$ cat src/rtl/tlk_reg_pkg.sv
// ----------------------------------------------------------------------------
// tlk_reg_pkg
// Shared definitions for the TLK2711 register bus: AXI response codes, the
// bridge FSM state encoding and the default register-bus widths used by the
// bridge and the register-bus slaves.
// ----------------------------------------------------------------------------
package tlk_reg_pkg;

    localparam int TLK_REG_ADDR_WIDTH = 16;
    localparam int TLK_REG_DATA_WIDTH = 64;

    localparam logic [1:0] RESP_OKAY   = 2'b00;
    localparam logic [1:0] RESP_SLVERR = 2'b10;

    typedef enum logic [2:0] {
        ST_IDLE      = 3'd0,
        ST_WR_ACCEPT = 3'd1,
        ST_WR_RESP   = 3'd2,
        ST_RD_WAIT   = 3'd3,
        ST_RD_RESP   = 3'd4
    } bridge_state_t;

endpackage

$ cat src/rtl/axil_tlk_reg_bridge.sv
// ----------------------------------------------------------------------------
// axil_tlk_reg_bridge
// AXI4-Lite slave converting PS register accesses into single-cycle register
// bus strobes for the dual-TLK2711 wrapper. One access in flight at a time;
// reads and writes are serialised with a round-robin pointer on contention.
//
// Ports:
//   ps_clk, ps_rst_n        clock, asynchronous active-low reset
//   s_axil_aw*/w*/b*        AXI4-Lite write channels
//   s_axil_ar*/r*           AXI4-Lite read channels
//   o_reg_wen/waddr/wdata   one-cycle register-bus write strobe + payload
//   o_reg_ren/raddr         one-cycle register-bus read strobe + address
//   i_reg_rdata             OR-combined read data, valid RD_LATENCY cycles
//                           after o_reg_ren
// ----------------------------------------------------------------------------
module axil_tlk_reg_bridge
    import tlk_reg_pkg::*;
#(
    parameter int AXI_ADDR_WIDTH = 32,
    parameter int REG_ADDR_WIDTH = TLK_REG_ADDR_WIDTH,
    parameter int REG_DATA_WIDTH = TLK_REG_DATA_WIDTH,
    parameter int RD_LATENCY     = 2
)(
    input  logic                        ps_clk,
    input  logic                        ps_rst_n,
    input  logic [AXI_ADDR_WIDTH-1:0]   s_axil_awaddr,
    input  logic                        s_axil_awvalid,
    output logic                        s_axil_awready,
    input  logic [REG_DATA_WIDTH-1:0]   s_axil_wdata,
    input  logic [REG_DATA_WIDTH/8-1:0] s_axil_wstrb,
    input  logic                        s_axil_wvalid,
    output logic                        s_axil_wready,
    output logic [1:0]                  s_axil_bresp,
    output logic                        s_axil_bvalid,
    input  logic                        s_axil_bready,
    input  logic [AXI_ADDR_WIDTH-1:0]   s_axil_araddr,
    input  logic                        s_axil_arvalid,
    output logic                        s_axil_arready,
    output logic [REG_DATA_WIDTH-1:0]   s_axil_rdata,
    output logic [1:0]                  s_axil_rresp,
    output logic                        s_axil_rvalid,
    input  logic                        s_axil_rready,
    output logic                        o_reg_wen,
    output logic [REG_ADDR_WIDTH-1:0]   o_reg_waddr,
    output logic [REG_DATA_WIDTH-1:0]   o_reg_wdata,
    output logic                        o_reg_ren,
    output logic [REG_ADDR_WIDTH-1:0]   o_reg_raddr,
    input  logic [REG_DATA_WIDTH-1:0]   i_reg_rdata
);

    bridge_state_t               r_state, w_state_nxt;
    logic                        r_ptr_wr;      // 1: write wins on contention
    logic                        r_aw_held, r_w_held;
    logic                        r_aw_err, r_w_err;
    logic [REG_ADDR_WIDTH-1:0]   r_awaddr;
    logic [REG_DATA_WIDTH-1:0]   r_wdata;
    logic [2:0]                  r_rd_cnt;

    logic w_awready, w_wready, w_arready, w_issue_wr;
    logic w_wr_win, w_rd_win, w_ar_misalign;
    logic w_aw_hs, w_w_hs, w_ar_hs, w_b_hs, w_r_hs;
    logic w_unused_addr;

    // Address bits above the register-bus width are deliberately ignored.
    assign w_unused_addr = ^{s_axil_awaddr, s_axil_araddr};

    assign w_wr_win      = (s_axil_awvalid | s_axil_wvalid) & (~s_axil_arvalid | r_ptr_wr);
    assign w_rd_win      = s_axil_arvalid & ~(s_axil_awvalid | s_axil_wvalid) |
                           s_axil_arvalid & ~r_ptr_wr;
    assign w_ar_misalign = |s_axil_araddr[2:0];

    // Readies are combinational from state; gate with reset so they read 0
    // while reset is asserted even if a master is already presenting valid.
    assign s_axil_awready = w_awready & ps_rst_n;
    assign s_axil_wready  = w_wready  & ps_rst_n;
    assign s_axil_arready = w_arready & ps_rst_n;

    assign w_aw_hs = s_axil_awvalid & s_axil_awready;
    assign w_w_hs  = s_axil_wvalid  & s_axil_wready;
    assign w_ar_hs = s_axil_arvalid & s_axil_arready;
    assign w_b_hs  = s_axil_bvalid  & s_axil_bready;
    assign w_r_hs  = s_axil_rvalid  & s_axil_rready;

    always_ff @(posedge ps_clk or negedge ps_rst_n) begin
        if (!ps_rst_n) r_state <= ST_IDLE;
        else           r_state <= w_state_nxt;
    end

    always_comb begin
        w_state_nxt = r_state;
        w_awready   = 1'b0;
        w_wready    = 1'b0;
        w_arready   = 1'b0;
        w_issue_wr  = 1'b0;
        case (r_state)
            ST_IDLE: begin
                if (w_wr_win) begin
                    w_awready   = 1'b1;
                    w_wready    = 1'b1;
                    w_state_nxt = ST_WR_ACCEPT;
                end else if (w_rd_win) begin
                    w_arready   = 1'b1;
                    w_state_nxt = w_ar_misalign ? ST_RD_RESP : ST_RD_WAIT;
                end
            end
            ST_WR_ACCEPT: begin
                if (r_aw_held && r_w_held) begin
                    w_issue_wr  = 1'b1;
                    w_state_nxt = ST_WR_RESP;
                end else begin
                    w_awready = ~r_aw_held;
                    w_wready  = ~r_w_held;
                end
            end
            ST_WR_RESP: if (w_b_hs) w_state_nxt = ST_IDLE;
            ST_RD_WAIT: if (r_rd_cnt == 3'd0) w_state_nxt = ST_RD_RESP;
            ST_RD_RESP: if (w_r_hs) w_state_nxt = ST_IDLE;
            default:    w_state_nxt = ST_IDLE;
        endcase
    end

    always_ff @(posedge ps_clk or negedge ps_rst_n) begin
        if (!ps_rst_n) begin
            r_ptr_wr      <= 1'b1;
            r_aw_held     <= 1'b0;
            r_w_held      <= 1'b0;
            r_aw_err      <= 1'b0;
            r_w_err       <= 1'b0;
            r_awaddr      <= '0;
            r_wdata       <= '0;
            r_rd_cnt      <= '0;
            s_axil_bresp  <= RESP_OKAY;
            s_axil_bvalid <= 1'b0;
            s_axil_rdata  <= '0;
            s_axil_rresp  <= RESP_OKAY;
            s_axil_rvalid <= 1'b0;
            o_reg_wen     <= 1'b0;
            o_reg_waddr   <= '0;
            o_reg_wdata   <= '0;
            o_reg_ren     <= 1'b0;
            o_reg_raddr   <= '0;
        end else begin
            o_reg_wen <= 1'b0;
            o_reg_ren <= 1'b0;

            if (w_aw_hs) begin
                r_aw_held <= 1'b1;
                r_awaddr  <= s_axil_awaddr[REG_ADDR_WIDTH-1:0];
                r_aw_err  <= |s_axil_awaddr[2:0];
            end
            if (w_w_hs) begin
                r_w_held <= 1'b1;
                r_wdata  <= s_axil_wdata;
                r_w_err  <= (s_axil_wstrb != '1);
            end

            // Both beats held: strobe (unless faulty) and raise bvalid together.
            if (w_issue_wr) begin
                r_aw_held     <= 1'b0;
                r_w_held      <= 1'b0;
                s_axil_bvalid <= 1'b1;
                if (r_aw_err || r_w_err) begin
                    s_axil_bresp <= RESP_SLVERR;
                end else begin
                    s_axil_bresp <= RESP_OKAY;
                    o_reg_wen    <= 1'b1;
                    o_reg_waddr  <= r_awaddr;
                    o_reg_wdata  <= r_wdata;
                end
            end

            if (w_ar_hs) begin
                if (w_ar_misalign) begin
                    s_axil_rvalid <= 1'b1;
                    s_axil_rresp  <= RESP_SLVERR;
                    s_axil_rdata  <= '0;
                end else begin
                    o_reg_ren   <= 1'b1;
                    o_reg_raddr <= s_axil_araddr[REG_ADDR_WIDTH-1:0];
                    r_rd_cnt    <= 3'(RD_LATENCY);
                end
            end

            // Counter reaches 0 in the cycle the slaves present their data.
            if (r_state == ST_RD_WAIT) begin
                if (r_rd_cnt == 3'd0) begin
                    s_axil_rdata  <= i_reg_rdata;
                    s_axil_rresp  <= RESP_OKAY;
                    s_axil_rvalid <= 1'b1;
                end else begin
                    r_rd_cnt <= r_rd_cnt - 3'd1;
                end
            end

            if (w_b_hs) begin
                s_axil_bvalid <= 1'b0;
                r_ptr_wr      <= ~r_ptr_wr;
            end
            if (w_r_hs) begin
                s_axil_rvalid <= 1'b0;
                r_ptr_wr      <= ~r_ptr_wr;
            end
        end
    end

endmodule

$ cat config.mk
export PLATFORM = ihp-sg13g2
export DESIGN_NAME = axil_tlk_reg_bridge
export DESIGN_NICKNAME = d
export VERILOG_FILES = /design/src/rtl/tlk_reg_pkg.sv /design/src/rtl/axil_tlk_reg_bridge.sv
export SDC_FILE = /design/constraint.sdc
export NUM_CORES = 1
export LEC_CHECK = 0
export BUFFER_PORTS_ARGS = -buffer_cell sg13g2_buf_1
export CAP_MARGIN = 40
export CORE_AREA = 24 24 238 241
export DETAILED_ROUTE_END_ITERATION = 6
export DIE_AREA = 0 0 262 265
export HOLD_SLACK_MARGIN = 0.12
export PLACE_DENSITY = 0.68
export SYNTH_ARGS = -nofsm -noshare
export SYNTH_HDL_FRONTEND = slang
export SYNTH_SLANG_ARGS = --single-unit
export TNS_END_PERCENT = 30
$ cat constraint.sdc
create_clock -name ps_clk -period 1.6 [get_ports ps_clk]
set_input_delay 0.16 -clock ps_clk [delete_from_list [all_inputs] [get_ports ps_clk]]
set_output_delay 0.16 -clock ps_clk [all_outputs]
set_load 0.03 [all_outputs]
* Word-level counts from Yosys, hierarchy flattened
Cells that the tools add are included.
** Operators by class
- Eq/ne operators :: 10
- Add/subtract/negate cells :: 1
- Mux-type cells :: 48
- Bitwise logic cells :: 21
- Reduce and logical (&&, ||, !) cells :: 13
** Operators by type and width (number)
- two-way mux 64 bit :: 4
- two-way mux 3 bit :: 11
- two-way mux 1 bit :: 25
- case mux 3 bit (5 select lines) :: 1
- bitwise AND 1 bit :: 11
- two-way mux 2 bit :: 5
- inequality test 2 bit, second input constant :: 4
- inequality test 8 bit, second input constant :: 1
- nonzero test 2 bit :: 4
- NOT 1 bit :: 7
- == test 3 x 2 -> 1 bit, second input constant :: 2
- zero test 3 bit :: 2
- OR reduction 3 bit :: 2
- AND reduction 5 bit :: 1
- case mux 1 bit (2 select lines) :: 2
- AND reduction 2 bit :: 2
- == test 3 x 1 -> 1 bit, second input constant :: 1
- == test 3 bit, second input constant :: 1
- inequality test 3 bit, second input constant :: 1
- bitwise OR 1 bit :: 3
- subtractor 3 x 1 -> 3 bit, second input constant :: 1
- logical AND 1 bit :: 1
- logical OR 1 bit :: 1
** Word-level totals
- Output and inout bits :: 171
- Register bits after elaboration :: 259
- Word-level logic and storage cells :: 112
- Input port bits :: 207

* Logic depth before layout (Yosys ltp)
- Depth in word-level cells :: 13
- Gate-level depth with buffers :: 8
- Depth with buffers taken out :: 5

* Worst setup path after synthesis
No wires, ideal clock.
- Path kind :: reg-to-reg
- Start :: reg r_state[1]
- End :: reg r_awaddr[10]
- Setup slack :: 352 ps
- Cell stages (with the launch flop) :: 9
- Library setup time :: 118 ps
- Data arrival time :: 1130 ps
- Path buffers :: 3
- Required time :: 1482 ps
- Clock period less this slack :: 1248 ps
- Cell sequence :: dfrbpq_1 -> buf_8 -> nor2_2 -> nand2_1 -> a21oi_1 -> nand2_1 -> buf_2 -> buf_4 -> mux2_1
** On the way
- Word-level cells in the longest chain between the ends :: 4
- Elaborated cells between the ends (all ways) :: 5
- Classes of those cells :: 1 x eq/ne; 1 x mux; 2 x bitwise; 1 x reduce/logical
** RTL lines
- from (decl) :: line axil_tlk_reg_bridge.sv:51 : bridge_state_t r_state, w_state_nxt;
- from (signal assigned) :: line axil_tlk_reg_bridge.sv:86 : else r_state <= w_state_nxt;
- == test 3 x 1 -> 1 bit or zero test 3 bit (tied branches) :: line axil_tlk_reg_bridge.sv:95 : case (r_state)
- case mux 1 bit (2 select lines) (*) :: line axil_tlk_reg_bridge.sv:95
- bitwise AND 1 bit (*) :: line axil_tlk_reg_bridge.sv:74 : assign s_axil_awready = w_awready & ps_rst_n;
- named net s_axil_awready :: line axil_tlk_reg_bridge.sv:28 : output logic s_axil_awready,
- bitwise AND 1 bit (*) :: line axil_tlk_reg_bridge.sv:78 : assign w_aw_hs = s_axil_awvalid & s_axil_awready;
- to (signal assigned) :: line axil_tlk_reg_bridge.sv:148 : r_awaddr <= s_axil_awaddr[REG_ADDR_WIDTH-1:0];
- to (decl) :: line axil_tlk_reg_bridge.sv:55 : logic [REG_ADDR_WIDTH-1:0] r_awaddr;
Mark *: on every way through the listed nets, which the timed path passes. The rest lies on a longest branch.
A chain may end at the register's enable or synchronous reset.

* Final worst setup path
- Start :: reg r_state[0]
- End :: reg s_axil_rdata[48]
** On the way
- Word-level cells in the longest chain between the ends :: 7
- Elaborated cells between the ends (all ways) :: 8
- Classes of those cells :: 1 x eq/ne; 4 x mux; 2 x bitwise; 1 x reduce/logical
** RTL lines
- zero test 3 bit :: line axil_tlk_reg_bridge.sv:95
- two-way mux 1 bit :: line axil_tlk_reg_bridge.sv:95
- bitwise AND 1 bit :: line axil_tlk_reg_bridge.sv:76 : assign s_axil_arready = w_arready & ps_rst_n;
- bitwise AND 1 bit :: line axil_tlk_reg_bridge.sv:80 : assign w_ar_hs = s_axil_arvalid & s_axil_arready;
- two-way mux 64 bit :: line axil_tlk_reg_bridge.sv:172 : if (w_ar_hs) begin
- two-way mux 64 bit :: line axil_tlk_reg_bridge.sv:186 : if (r_rd_cnt == 3'd0) begin
- two-way mux 64 bit (*) :: line axil_tlk_reg_bridge.sv:185 : if (r_state == ST_RD_WAIT) begin
- to (signal assigned) :: line axil_tlk_reg_bridge.sv:187 : s_axil_rdata <= i_reg_rdata;
- to (decl) :: line axil_tlk_reg_bridge.sv:39 : output logic [REG_DATA_WIDTH-1:0] s_axil_rdata,
Mark *: on every way between the ends. The rest lies on a longest branch, timed or not.

==> impl_results.md <==
* Outcome: completed
* Clock-pin slew on the worst setup and hold paths at 0.03 ns
* CTS H-tree depth at 3
* Synth Net Count at 886
* Power, Total at 0.0258 W
* Overall Global Routing Usage at 8.81%
* Max-fanout violation count at 0
* Initial antenna violation count at 0
* Crit path cell chain: nor2b_1 > nand2_2 > nor2_2 > a21oi_2 > buf_8 > buf_1 > a21o_1
* Post-synthesis compound-gate area fraction at 5.44%
* Maximum vdd drop at 8.34 mV
* Clock Tree Root: buf_8
* Worst slew pin tran at 0.264 ns
* Most common cell after layout, fill and taps aside: buf_1
* Share of cells above drive strength 1 at 6.96%
* Die Span Y at 265 µm
* Num tapcells at 0
* Hold_sp: s_axil_wstrb[2]
* Post-synth top area share at 68.0%
* Largest family of logic cells by synthesized area: multiplexers
* Worst path required time at 1.78 ns
* Post-route cell area at 26,100 µm²
* Die area at 69,400 µm²
* # diodes at 0
* MaxCap Viol Count at 0
* I/O pins at 378
* Final min period at 1.46 ns
* Hold depth at 4
* Port-buffer cells at 344
* FF-to-FF End: s_axil_rdata[48]
* PwrDens at 989 nW/µm²
* RSZ-0062 raised after global routing: false
* Vias in the first global route at 8,433
* FMAX at 0.683 GHz
* DP Cell Count at 1,096
* Fin cells at 1,307
* Clock sinks at 258
* Slew HR at 89.5%
* Critical path class: flop to flop
* Crit end category: flop
* Delay of the slowest critical-path stage at 0.25 ns
* WL Metal4 at 383 µm
* Worst-path maximum fanout at 8
* Antenna viol nets, final at 0
* Syn_area_per_cell at 27.4 µm²
* Most frequent cells in the layout: buf_1 (424), dfrbpq_1 (258), mux2_1 (176)
* Number of vias per cell at 5.76
* Metal3 WL at 23.5 mm
* Largest net degree at the start of global routing at 9
* Cells after Synth at 679
* Chip width at 262 µm
* R2R depth at 7
* Crit path from: r_state[0]
* Top post-synthesis cells by area: dfrbpq_1 (68%), mux2_1 (17%), a21o_1 (4.4%)
* Setup violators final at 0
* Crit path launch type: flop
* Setup TNS at 0 ns
* Reg2Reg Setup Slack at 0.14 ns
* Multiplexer area fraction after synthesis at 17.2%
* Hold Slack at 0.154 ns
* HPWL after DPL at 33.8 mm
* Sequential element share of the synthesized area at 68.0%
* Core footprint at 45,200 µm²
* Tcrit/Tclk final at 91.5%
* Hold Violations, Final at 0
* Layout area overhead at 40.6%
* Initial Util at 41.1%
* Dpl cell area at 21,400 µm²
* Simple-gate portion of the synthesized area at 5.81%
* Num CTS Buffers at 42
* Skew final at 0.00922 ns
* Clock Path Buffers at 3
* P_leak at 1450 nW
* Vias at 7,534
* Xor/xnor share of the synthesized area at 0.0781%
* CTS tree: done
* Yosys reg bits at 258
* Slew Viols, Final at 0
* Hold EP: r_w_err
* CP Data Arrival Time at 1.64 ns
* Detailed Route Iter0 Violations at 270
* DRC at 0
* Filler cells at 2,098
* First-pass GRT wire length at 68.1 mm
* Worst-Skew Late Latency at 0.30 ns
* Synth unique cells at 31
* Drt pass-1 iters at 4
* # rows at 56
* Final-stage net count at 1,508
* Wirelength per Cell at 36.1 µm
* Worst hold path class: input pin to flop
* Launching point of the worst reg2reg path: r_state[0]
* Critical path's slowest cell: dfrbpq_1
* Yosys warning count at 1
* GRT Residual Overflow at 0
* Cell area after synthesis at 18,600 µm²
* Wl on Metal2 at 23.3 mm
* FF/Latch Area at 12,600 µm²
* Synth area leader: dfrbpq_1
* Routability congestion estimate at 0.620
* WL final at 47.2 mm
* Multi-input logic area at 5300 µm²
flip-flops by register name, indices dropped and copies added (netlist names), 2 cells and up:
signal        count
o_reg_wdata      64
r_wdata          64
s_axil_rdata     64
o_reg_raddr      16
o_reg_waddr      16
r_awaddr         16
r_rd_cnt          3
r_state           3
s_axil_rresp      2
per-layer routing:
metal,vias up,share of wire (%),GRT usage (%)
Metal5,-,0,0
Metal2,3628,49,19.9
Metal1,3814,-,-
Metal4,0,0.81,0.0189
Metal3,92,50,15.7
repair_timing:
action,4_1_cts,5_1_grt
endpoints found under the setup margin,0,29
endpoints found under the hold margin,160,0
hold buffers,159,0
resized for setup,0,0
setup buffers,0,2
cell usage after synthesis:
library cell / number
and4_1: 2
nor2b_1: 6
buf_1: 3
dfrbpq_1: 258
nor4_1: 1
and3_2: 1
xor2_1: 1
o21ai_1: 5
nor3_1: 1
nor3_2: 1
inv_1: 6
nand4_1: 3
nor2_2: 2
nand2_2: 2
a22oi_1: 1
buf_4: 8
and2_1: 66
a21oi_1: 11
mux2_1: 176
buf_8: 15
or3_1: 5
nor2_1: 5
nand3_1: 3
buf_2: 12
nand3b_1: 2
nand2_1: 9
nand2b_1: 2
a21o_1: 65
a21oi_2: 2
tielo: 1
or2_1: 4
how the worst max path moves through the flow:
stage                                  end  slack (ns)  cells after the start
after floorplan               r_awaddr[10]        0.35                      8
after global placement      o_reg_wdata[6]        0.08                      6
after detailed placement    o_reg_wdata[6]        0.04                      6
after CTS                  o_reg_wdata[10]        0.02                      6
after global routing      s_axil_rdata[48]       0.005                      7
final                     s_axil_rdata[48]        0.14                      7
layout make-up:
type | count | area share (%)
Sequential cell | 258 | 48.4
Timing Repair Buffer | 616 | 23.3
Multi-Input combinational cell | 376 | 20.3
Clock buffer | 50 | 7.93
Inverter | 6 | 0.125
Tie cell | 1 | 0.0278
cell families (layout without fill, tap and decap cells):
group	count (synthesis)	after routing
mux	176	176
xor+xnor	1	1
compound gates	84	84
buf+inv	44	672
simple gates	115	115
flops	258	258
other cells	1	1
worst max-delay path, delay by kind of cell, from the launching register on:
family / cells / cell delay (ns)
compound gates: 2 / 0.30
buf+inv: 2 / 0.25
flops: 1 / 0.25
simple gates: 3 / 0.53
stage by stage:
step / worst slack, ns / utilization, %
after floorplan: 0.352 / -
after global placement: 0.0818 / 47.4
after detailed placement: 0.0353 / 47.4
after CTS: 0.0214 / 57.7
after global routing: 0.00469 / 57.8
final: 0.136 / 57.8
power breakdown:
group | switching [W] | total (W) | internal (W)
registers | 0.00105 | 0.0139 | 0.0129
clock network | 0.00197 | 0.00609 | 0.00412
logic | 0.00338 | 0.00580 | 0.00241
total | 0.00640 | 0.0258 | 0.0194
Power figures use the tool's default switching activity.
